==> src/rtl/pipe_pkg.sv <==
// Shared pipeline definitions: control-bundle layout, NOP encoding and ALU operation codes.
// Used by the decoder and by every pipeline register that carries the control bundle.
package pipe_pkg;

   localparam int CTRL_W       = 20;
   localparam int BUBBLE_CNT_W = 16;

   // Bit positions inside the packed control bundle, MSB to LSB.
   localparam int CTRL_REGDST_LSB   = 18;
   localparam int CTRL_ALUOP_LSB    = 13;
   localparam int CTRL_ALUSRCA_LSB  = 11;
   localparam int CTRL_ALUSRCB_LSB  = 9;
   localparam int CTRL_EXTOP_LSB    = 7;
   localparam int CTRL_MEMREAD_BIT  = 6;
   localparam int CTRL_MEMWRITE_BIT = 5;
   localparam int CTRL_REGWRITE_BIT = 4;
   localparam int CTRL_MEMTOREG_LSB = 2;
   localparam int CTRL_JUMP_LSB     = 0;

   typedef struct packed {
      logic [1:0] reg_dst;
      logic [4:0] alu_op;
      logic [1:0] alu_src_a;
      logic [1:0] alu_src_b;
      logic [1:0] ext_op;
      logic       mem_read;
      logic       mem_write;
      logic       reg_write;
      logic [1:0] mem_to_reg;
      logic [1:0] jump;
   } ctrl_t;

   localparam logic [31:0]       NOP_INSTR = 32'h0000_0000;
   localparam logic [CTRL_W-1:0] CTRL_NOP  = '0;

   typedef enum logic [4:0] {
      ALU_NOP  = 5'd0,
      ALU_ADD  = 5'd1,
      ALU_SUB  = 5'd2,
      ALU_AND  = 5'd3,
      ALU_OR   = 5'd4,
      ALU_XOR  = 5'd5,
      ALU_NOR  = 5'd6,
      ALU_SLT  = 5'd7,
      ALU_SLTU = 5'd8,
      ALU_SLL  = 5'd9,
      ALU_SRL  = 5'd10,
      ALU_SRA  = 5'd11,
      ALU_LUI  = 5'd12
   } alu_op_e;

   function automatic logic ctrl_mem_read(input logic [CTRL_W-1:0] ctrl);
      return ctrl[CTRL_MEMREAD_BIT];
   endfunction

endpackage

==> src/rtl/hazard_detect.sv <==
// Load-use hazard detector: raises stall when the load in EX writes a register the ID instruction reads.
// Purely combinational; register $0 never creates a dependency.
module hazard_detect
   import pipe_pkg::*;
(
   input  logic       ex_mem_read,
   input  logic [4:0] ex_rt,
   input  logic [4:0] id_rs,
   input  logic [4:0] id_rt,
   input  logic       hold,
   input  logic       rst,
   output logic       stall
);

   logic rt_match;

   assign rt_match = (ex_rt == id_rs) || (ex_rt == id_rt);
   assign stall    = ex_mem_read && (ex_rt != 5'd0) && rt_match && !hold && !rst;

endmodule

==> src/rtl/id_ex_reg.sv <==
// ID/EX pipeline register with load-use bubble insertion, flush, global hold and a saturating bubble counter.
// A bubble zeroes every field so the slot is an inert NOP with all control deasserted.
module id_ex_reg
   import pipe_pkg::*;
(
   input  logic                    clk,
   input  logic                    rst,
   input  logic [31:0]             id_instr,
   input  logic [31:0]             id_pc4,
   input  logic [31:0]             id_rd1,
   input  logic [31:0]             id_rd2,
   input  logic [31:0]             id_imm,
   input  logic [CTRL_W-1:0]       id_ctrl,
   input  logic                    hold,
   input  logic                    flush,
   output logic [31:0]             ex_instr,
   output logic [31:0]             ex_pc4,
   output logic [31:0]             ex_rd1,
   output logic [31:0]             ex_rd2,
   output logic [31:0]             ex_imm,
   output logic [CTRL_W-1:0]       ex_ctrl,
   output logic [4:0]              ex_rs,
   output logic [4:0]              ex_rt,
   output logic [4:0]              ex_rd,
   output logic                    stall,
   output logic [BUBBLE_CNT_W-1:0] bubble_cnt
);

   logic insert_bubble;

   hazard_detect u_hazard_detect (
      .ex_mem_read (ctrl_mem_read(ex_ctrl)),
      .ex_rt       (ex_rt),
      .id_rs       (id_instr[25:21]),
      .id_rt       (id_instr[20:16]),
      .hold        (hold),
      .rst         (rst),
      .stall       (stall)
   );

   // A simultaneous flush and stall still produces a single bubble.
   assign insert_bubble = flush || stall;

   // Priority: reset, then hold (freezes everything, counter included), then bubble, then normal load.
   always_ff @(posedge clk) begin
      if (rst) begin
         ex_instr   <= NOP_INSTR;
         ex_pc4     <= '0;
         ex_rd1     <= '0;
         ex_rd2     <= '0;
         ex_imm     <= '0;
         ex_ctrl    <= CTRL_NOP;
         ex_rs      <= '0;
         ex_rt      <= '0;
         ex_rd      <= '0;
         bubble_cnt <= '0;
      end else if (hold) begin
         ex_instr   <= ex_instr;
         ex_pc4     <= ex_pc4;
         ex_rd1     <= ex_rd1;
         ex_rd2     <= ex_rd2;
         ex_imm     <= ex_imm;
         ex_ctrl    <= ex_ctrl;
         ex_rs      <= ex_rs;
         ex_rt      <= ex_rt;
         ex_rd      <= ex_rd;
         bubble_cnt <= bubble_cnt;
      end else if (insert_bubble) begin
         ex_instr <= NOP_INSTR;
         ex_pc4   <= '0;
         ex_rd1   <= '0;
         ex_rd2   <= '0;
         ex_imm   <= '0;
         ex_ctrl  <= CTRL_NOP;
         ex_rs    <= '0;
         ex_rt    <= '0;
         ex_rd    <= '0;
         if (bubble_cnt != {BUBBLE_CNT_W{1'b1}}) begin
            bubble_cnt <= bubble_cnt + 1'b1;
         end
      end else begin
         ex_instr <= id_instr;
         ex_pc4   <= id_pc4;
         ex_rd1   <= id_rd1;
         ex_rd2   <= id_rd2;
         ex_imm   <= id_imm;
         ex_ctrl  <= id_ctrl;
         ex_rs    <= id_instr[25:21];
         ex_rt    <= id_instr[20:16];
         ex_rd    <= id_instr[15:11];
      end
   end

endmodule
==> config.mk <==
export PLATFORM = asap7
export DESIGN_NAME = id_ex_reg
export DESIGN_NICKNAME = d
export VERILOG_FILES = /design/src/rtl/pipe_pkg.sv /design/src/rtl/hazard_detect.sv /design/src/rtl/id_ex_reg.sv
export SDC_FILE = /design/constraint.sdc
export NUM_CORES = 1
export LEC_CHECK = 0
export ABC_AREA = 1
export BUFFER_PORTS_ARGS = -buffer_cell BUFx4_ASAP7_75t_R
export CORE_AREA = 1 1 19.7 19.9
export CORNER = BC
export CTS_CLUSTER_SIZE = 28
export DETAILED_ROUTE_END_ITERATION = 7
export DIE_AREA = 0 0 20.7 20.9
export PLACE_DENSITY = 0.77
export SYNTH_ARGS = -nofsm -noshare
export SYNTH_HDL_FRONTEND = slang
export SYNTH_SLANG_ARGS = --single-unit
==> constraint.sdc <==
# times in ps, capacitances in fF
create_clock -name clk -period 280 [get_ports clk]
set_clock_uncertainty 5 [all_clocks]
set_input_delay 56 -clock clk [delete_from_list [all_inputs] [get_ports clk]]
set_output_delay 56 -clock clk [all_outputs]
set_load 1 [all_outputs]
==> results of run 1 <==
==> worst max-delay path by stage <==
| stage | end | slack [ps] | cells past startpoint |
|---|---|---|---|
| finish | stall | 13 | 6 |
| global route | stall | 5 | 6 |
| CTS | stall | 1 | 6 |
| detailed placement | ex_imm[13] | 18 | 10 |
| global placement | ex_pc4[8] | 20 | 10 |
| floorplan | bubble_cnt[0] | 54 | 10 |
==> layout by cell type, fill, tap and decap left out <==
cell / synthesis / layout
AND2x2: 190 / 190
AND3x1: 6 / 6
AO21x1: 2 / 2
AO22x1: 1 / 1
AOI21x1: 195 / 195
BUFx10: 0 / 16
BUFx12: 0 / 4
BUFx16f: 0 / 1
BUFx2: 82 / 2
BUFx24: 0 / 3
BUFx3: 3 / 21
BUFx4: 0 / 394
BUFx4f: 11 / 4
BUFx5: 0 / 2
BUFx6f: 2 / 7
DFFHQNx1: 196 / 194
DFFHQNx2: 0 / 2
INVx1: 204 / 203
INVx2: 1 / 1
INVx3: 1 / 3
INVx5: 0 / 1
INVx6: 0 / 1
NAND2x1: 375 / 375
NAND2x2: 1 / 1
NAND3x1: 5 / 5
NOR2x1: 28 / 28
NOR2x2: 3 / 3
NOR3x1: 2 / 2
OAI21x1: 15 / 15
OR2x2: 1 / 1
XNOR2x2: 6 / 6
XOR2x2: 10 / 10
==> per-layer routing <==
| metal | vias to the layer above | global-route usage [%] | wire length [um] |
|---|---|---|---|
| M7 | - | 0 | 0 |
| M2 | 5727 | 21.6 | 1350 |
| M1 | 4647 | - | - |
| M6 | 0 | 0 | 0 |
| M4 | 221 | 5.33 | 430 |
| M3 | 665 | 18.8 | 1590 |
| M5 | 0 | 3.67 | 208 |
==> synth_stat cells <==
cell	number	area (um2)
AND2x2	190	16.6
AND3x1	6	0.525
AO21x1	2	0.175
AO22x1	1	0.131
AOI21x1	195	22.7
BUFx2	82	5.98
BUFx3	3	0.262
BUFx4f	11	1.28
BUFx6f	2	0.292
DFFHQNx1	196	57.2
INVx1	204	8.92
INVx2	1	0.0583
INVx3	1	0.0729
NAND2x1	375	32.8
NAND2x2	1	0.146
NAND3x1	5	0.802
NOR2x1	28	2.45
NOR2x2	3	0.437
NOR3x1	2	0.321
OAI21x1	15	1.75
OR2x2	1	0.0875
XNOR2x2	6	0.962
XOR2x2	10	1.60
==> worst register-to-register path: stages (launching register included) <==
cell and delay (ps):
DFFHQNx1 48, XOR2x2 26, NAND2x1 14, NOR2x1 13, NAND2x1 10, AOI21x1 9
BUFx3 16, NOR2x2 35, BUFx6f 36, NAND2x1 19, AOI21x1 10
==> layout make-up <==
| type | instances | area [um2] | area share [%] |
|---|---|---|---|
| inverter | 206 | 9.08 | 4.50 |
| clock buffer | 28 | 5.35 | 2.65 |
| tap | 138 | 4.02 | 1.99 |
| sequential | 196 | 57.2 | 28.3 |
| timing repair buffer | 426 | 44.4 | 22.0 |
| clock inverter | 3 | 0.292 | 0.144 |
| multi-input combinational | 840 | 81.6 | 40.4 |
==> state kept, by name (all words and copies together) (netlist names) <==
signal / flops
ex_ctrl: 20
ex_rd1: 32
ex_rd2: 32
ex_pc4: 32
ex_instr: 32
bubble_cnt: 16
ex_imm: 32
==> report_power, final <==
part	switching [mW]	internal, mW
clock network	0.394	0.531
logic	0.236	0.266
registers	0.0130	1.10
total	0.643	1.90
==> stage by stage <==
stage / cell area [um2] / hold WS (ps) / std cells / util, %
detailed placement: 195 / 31.9 / 1801 / 56.2
global route: 202 / 11.1 / 1837 / 58.2
global placement: 195 / 31.2 / 1801 / 56.2
floorplan: 156 / 30.3 / 1340 / -
CTS: 201 / 12.0 / 1832 / 57.9
finish: 202 / 15.9 / 1837 / 58.2
==> logic make-up after synthesis <==
group           synth area share, %
flops                          36.7
buf+inv                        10.8
compound gates                 15.9
xor+xnor                       1.65
simple gates                   34.8
==> timing repair <==
action	CTS	global route
setup buffers	0	3
endpoints found under the setup margin	0	1
gates resized for setup	0	2
==> reports/qor.yml, run 1 <==
powerDensity_nw_per_um2: 12600
arrival_ps: 206
drive_gt1_share_pct: 39.6
critPathMaxStageDelay_ps: 48
holdCritPathClass: "in2reg"
synthesis.nets: 1524
grt_pass1_wl_mm: 5.54
hold_viol: 0
nFillCells: 1904
netlist_area_um2: 156
hold_end: "ex_ctrl[6]"
min-delay-start: "rst"
power.total_mw: 2.54
initial_core_util_pct: 44.8
relSlewSlack_pct: 28.1
coreArea_um2: 347
crit_required_ps: 219
crit_start: "ex_instr[16]"
ant_nets: 0
crit_fanout: 4
nets: 1871
end_kind: "output port"
reg2reg_to: "ex_imm[2]"
io_buffers: 395
die_x_um: 20.7
crit_top_cell: "NAND2x1"
min_path_cells: 3
grt_pass1_vias: 10905
outcome: "completed"
die_h_um: 20.9
postSynthCellCount: 1340
cts_tree: "built"
layout_worst_path_cycle_share_pct: 95.3
drv_slew: 0
h-tree-depth: 4
worst_path_max_delay_cell: "DFFHQNx1"
row_count: 69
cp_cell_sequence: "XOR2x2 -> NAND2x1 -> NOR2x1 -> NAND2x1 -> AOI21x1 -> BUFx4"
ff2ff_setup_slack_ps: 24
avgSynthCellArea_um2: 0.116
p_leak_nw: 139
worst_pin_slew_ps: 230
ios: 396
first_iter_violations: 112
cts_buffers: 17
clk_pin_slew_ps: 14
synth_cell_types: 23
routed_wl_mm: 3.58
path_buf_inv: 1
fmax_ghz: 3.75
antenna_cells: 0
drv_cap: 0
wl_per_cell_um: 1.95
worstSetupStartpointType: "flip-flop"
cts_sinks: 196
crit_family: "flip-flops"
gp_congestion: 0.569
setup_ws_ps: 13.2
viasPerCell: 6.13
fin_crit_ps: 267
ff2ff_path_depth: 10
ys_ff_latch: 196
num_vias: 11260
path_class: "reg2out"
clk_latency_ps: 65
ys_warn_count: 1
grt-ovfl-total: 0
grt_start_max_net_pins: 185
pre_cts_slack_ps: 17.6
syn_to_final_growth_pct: 29.8
setup_violations: 0
ir_worst_vdd_uv: 6710
synth_seq_area_share_pct: 36.7
dieArea_um2: 433
drc: 0
dr.pass1.iters: 4
rsz0062_at_grt: "false"
root_buffer: "BUFx4"
dpl.hpwl_mm: 2.66
clockBufferDepth: 2
holdBufCountCts: 0
grt_usage_pct: 10.0
reg2reg_from: "ex_instr[16]"
finalSetupTns_ps: 0
Note: power is estimated with default switching activity, not from simulation.
==> run 2, diff against run 1 <==
- CORE_AREA: 1 1 19.7 19.9 -> 1 1 17.9 18.1
- DIE_AREA: 0 0 20.7 20.9 -> 0 0 18.9 19.1
- PLACE_DENSITY: 0.77 -> 0.79
- SLEW_MARGIN: default -> 10
- SYNTH_HIERARCHICAL: default -> 1
- SYNTH_MINIMUM_KEEP_SIZE: default -> 0
==> reports/qor.yml, run 2 <==
synth_seq_area_share_pct: 45.1
drive_gt1_share_pct: 62.5
drv_cap: 0
crit_fanout: 6
ys_warn_count: 33
die_x_um: 18.9
synth_area_leaders: "DFFHQNx1 45%, OA211x2 17%, OA21x2 15%"
ff2ff_path_depth: 11
netlist_area_um2: 127
first_iter_violations: 245
drv_slew: 0
grt_start_max_net_pins: 181
wirelength_m2_mm: 1.26
crit_path_end: "stall"
cts_sinks: 196
row_count: 63
coreArea_um2: 287
cts_tree: "built"
viasPerCell: 6.99
num_vias: 10200
whs_ps: 20.4
nets: 1507
rsz0062_at_grt: "false"
wl_per_cell_um: 2.24
pre_cts_slack_ps: 24.7
synth_top_area_share_pct: 45.1
cts_buffers: 17
io_buffers: 395
fmax_ghz: 3.69
m4_length_um: 494
postSynthCellCount: 984
route.m3.wl_mm: 1.36
grt_pass1_wl_mm: 5.05
dieArea_um2: 361
final_cell_mix: "396 x BUFx4, 205 x INVx1, 196 x DFFHQNx1"
h-tree-depth: 4
dr.pass1.iters: 3
routed_wl_mm: 3.28
setup_violations: 0
antenna_cells: 0
ios: 396
ys_ff_latch: 196
holdCritPathClass: "in2reg"
cts_resized: 0
fin_crit_ps: 271
layout_worst_path_cycle_share_pct: 96.9
synthArstFlopShare_pct: 0
synth_top_cell_by_area: "DFFHQNx1"
synth_common_cells: "205 x INVx1, 196 x DFFHQNx1, 182 x OA21x2"
setup_ws_ps: 8.74
yosysMostFrequentCell: "INVx1"
nFillCells: 1444
p_leak_nw: 110
avgSynthCellArea_um2: 0.129
crit_start: "ex_instr[16]"
dpl.hpwl_mm: 2.36
clk_pin_slew_ps: 17
final_core_util_pct: 60.0
arrival_ps: 210
drc: 0
synthesis.nets: 1168
holdBufCountCts: 0
grt_usage_pct: 10.9
worst_pin_slew_ps: 279
gp_congestion: 0.587
die_h_um: 19.1
grt_pass1_vias: 9489
clk_latency_ps: 65
synth_cell_types: 25
hold_viol: 0
path_class: "reg2out"
ant_nets: 0
powerDensity_nw_per_um2: 15300
clockBufferDepth: 2
end_kind: "output port"
reg2reg_to: "bubble_cnt[13]"
post-cts-setup-buffers: 0
worstSetupStartpointType: "flip-flop"
finalSetupTns_ps: 0
ir_worst_vdd_uv: 6300
grt-ovfl-total: 0
relSlewSlack_pct: 12.9
power.total_mw: 2.62
syn_to_final_growth_pct: 35.6
initial_core_util_pct: 44.3
outcome: "completed"
reg2reg_from: "ex_instr[17]"
ff2ff_setup_slack_ps: 37
layout_commonest_cell: "BUFx4"
root_buffer: "BUFx4"
synthFlopType: "DFFHQNx1"
crit_required_ps: 219
-- run 2: worst max-delay path, stage by stage, from the launching register on --
cell,delay [ps]
DFFHQNx1,36
INVx1,22
XOR2x2,31
NOR2x1,11
NAND3x1,11
AOI21x1,12
BUFx4,21
-- run 2: area by class of cell --
type | count | area [um2] | share of cell area (%)
repair buffers | 416 | 43.1 | 25.1
clock inverters | 6 | 0.598 | 0.348
flip-flops and latches | 196 | 57.2 | 33.2
multi-input cells | 482 | 52.7 | 30.7
inverters | 210 | 9.32 | 5.42
clock buffers | 24 | 5.34 | 3.10
well taps | 126 | 3.67 | 2.14
-- run 2: worst min-delay path by stage --
stage	start	end	slack (ps)	cells after the start
after floorplan	bubble_cnt[15]	bubble_cnt[15]	34	1
after global routing	rst	bubble_cnt[14]	17	3
after global placement	bubble_cnt[15]	bubble_cnt[15]	39	1
after CTS	rst	bubble_cnt[14]	19	3
final	rst	bubble_cnt[14]	20	3
after detailed placement	bubble_cnt[15]	bubble_cnt[15]	39	1
-- run 2: kinds of logic after synthesis --
logic type	synth area share, %
and+or+nand+nor	6.13
xor gates and xnor gates	1.54
DFF	45.1
buffers and inverters	13.4
AOI/OAI and AO/OA	33.9
-- run 2: where the power goes --
part | internal, mW | total (mW) | switching [mW]
clock | 0.556 | 0.964 | 0.408
sequential | 1.12 | 1.14 | 0.0178
combinational | 0.328 | 0.518 | 0.190
total | 2.01 | 2.62 | 0.615
-- run 2: stage by stage --
step | cell area [um2] | cells
floorplan | 127 | 984
global placement | 166 | 1429
detailed placement | 166 | 1429
CTS | 172 | 1459
global route | 172 | 1460
finish | 172 | 1460
-- run 2: per-layer routing --
metal | global-route usage (%) | part of all wire, %
M4 | 7.29 | 15
M7 | 0 | 0
M6 | 0 | 0
M5 | 3.75 | 5.1
M2 | 24.3 | 38
M3 | 18.6 | 41
==> run 3, diff against run 2 <==
- CORE_AREA: 1 1 17.9 18.1 -> 1 1 19.7 19.9
- DIE_AREA: 0 0 18.9 19.1 -> 0 0 20.7 20.9
- PLACE_DENSITY: 0.79 -> 0.77
- SYNTH_HIERARCHICAL: 1 -> default
- SYNTH_MINIMUM_KEEP_SIZE: 0 -> default
==> reports/qor.yml, run 3 (same netlist as run 1, synthesis figures left out) <==
ant_nets: 0
drc: 0
viasPerCell: 6.11
end_kind: "output port"
layout_worst_path_cycle_share_pct: 95.1
fmax_ghz: 3.76
cts_sinks: 196
cts_tree: "built"
wl_per_cell_um: 1.95
min_path_cells: 3
cp_cell_sequence: "XOR2x2 -> NAND2x1 -> NOR2x1 -> NAND2x1 -> AOI21x1 -> BUFx4"
worst_path_max_delay_cell: "DFFHQNx1"
drv_slew: 0
grt_usage_pct: 10.0
worst_pin_slew_ps: 191
grt_pass1_vias: 10905
layout_commonest_cell: "BUFx4"
crit_required_ps: 219
worstSetupStartpointType: "flip-flop"
pwr-share-seq_pct: 43.8
grt_start_max_net_pins: 185
nets: 1871
hold_viol: 0
final_cell_mix: "394 x BUFx4, 375 x NAND2x1, 203 x INVx1"
dieArea_um2: 433
clockBufferDepth: 2
antenna_cells: 0
holdBufCountCts: 0
syn_to_final_growth_pct: 29.8
grt-ovfl-total: 0
ios: 396
setup_ws_ps: 13.7
cts_buffers: 17
clk_latency_ps: 65
rsz0062_at_grt: "false"
root_buffer: "BUFx4"
drive_gt1_share_pct: 39.6
dr.pass1.iters: 3
die_x_um: 20.7
grt_pass1_wl_mm: 5.54
drv_cap: 0
pre_cts_slack_ps: 17.6
crit_top_cell: "NAND2x1"
powerDensity_nw_per_um2: 12600
fin_crit_ps: 266
die_h_um: 20.9
setup_violations: 0
initial_core_util_pct: 44.8
path_class: "reg2out"
clk_pin_slew_ps: 14
routed_wl_mm: 3.58
relSlewSlack_pct: 40.4
p_sw_uw: 644
row_count: 69
ir_worst_vdd_uv: 6710
p_leak_nw: 139
ff2ff_path_depth: 10
outcome: "completed"
coreArea_um2: 347
arrival_ps: 205
holdCritPathClass: "in2reg"
power_frac_comb_pct: 19.7
first_iter_violations: 121
switching_share_pct: 25.3
num_vias: 11232
h-tree-depth: 4
gp_congestion: 0.569
dpl.hpwl_mm: 2.66
io_buffers: 395
clockPowerShare_pct: 36.4
crit_fanout: 4
critPathMaxStageDelay_ps: 48
p_int_mw: 1.90
finalSetupTns_ps: 0
[run 3: changes by cell type in the layout (fill, tap and decap cells not counted), sizes merged, moves of 5 or more]
| cell | change |
|---|---|
| OA211 | -180 |
| INV | -7 |
| OAI21 | +5 |
| AOI21 | +178 |
| BUF | +14 |
| NAND2 | +350 |
| OA21 | -182 |
| AND2 | +185 |
[run 3: per-layer routing]
layer	track usage, %	up-vias	routed length (um)
M7	0	-	0
M4	5.33	221	431
M6	0	0	0
M1	-	4647	-
M5	3.67	0	209
M3	18.8	660	1580
M2	21.6	5704	1360
[run 3: worst paths after layout]
kind / endpoint / slack, ps / startpoint
worst min-delay path: ex_ctrl[6] / 16 / rst
worst min register to register: bubble_cnt[15] / 33 / bubble_cnt[15]
worst max-delay path: stall / 14 / ex_instr[16]
worst max register to register: ex_rd2[6] / 26 / ex_instr[16]
[run 3: critical path: cells and delay by family (launching register included)]
family / cells / cell delay [ps]
flops: 1 / 48
simple gates: 3 / 37
xor+xnor: 1 / 26
buf+inv: 1 / 21
compound gates: 1 / 9
[run 3: power groups by stage]
stage	clock [mW]	sequential, mW	combinational (mW)
3_3_place_gp	0	1.15	0.499
5_1_grt	0.969	1.12	0.524
6_report	0.927	1.12	0.501
2_1_floorplan	0	1.15	0.311
4_1_cts	0.942	1.12	0.501
3_5_place_dp	0	1.15	0.500
[run 3: per-stage QoR]
| step | hold WS, ps | std cells | area, um2 | utilization (%) | power, mW |
|---|---|---|---|---|---|
| global placement | 31.2 | 1801 | 195 | 56.2 | 1.65 |
| CTS | 12.0 | 1832 | 201 | 57.9 | 2.56 |
| floorplan | 30.3 | 1340 | 156 | - | 1.46 |
| detailed placement | 31.9 | 1801 | 195 | 56.2 | 1.65 |
| global route | 11.3 | 1837 | 202 | 58.2 | 2.61 |
| finish | 15.7 | 1837 | 202 | 58.2 | 2.54 |
[run 3: what timing repair did]
item,in CTS,in global routing
gates resized for setup,0,2
endpoints found under the setup margin,0,1
setup buffers,0,3
[run 3: layout make-up]
class / count / area, um2
multi-input cells: 840 / 81.6
clock inverters: 3 / 0.292
fillers: 1899 / 145
inverters: 206 / 9.08
repair buffers: 426 / 44.4
well taps: 138 / 4.02
flip-flops and latches: 196 / 57.2
clock buffers: 28 / 5.35
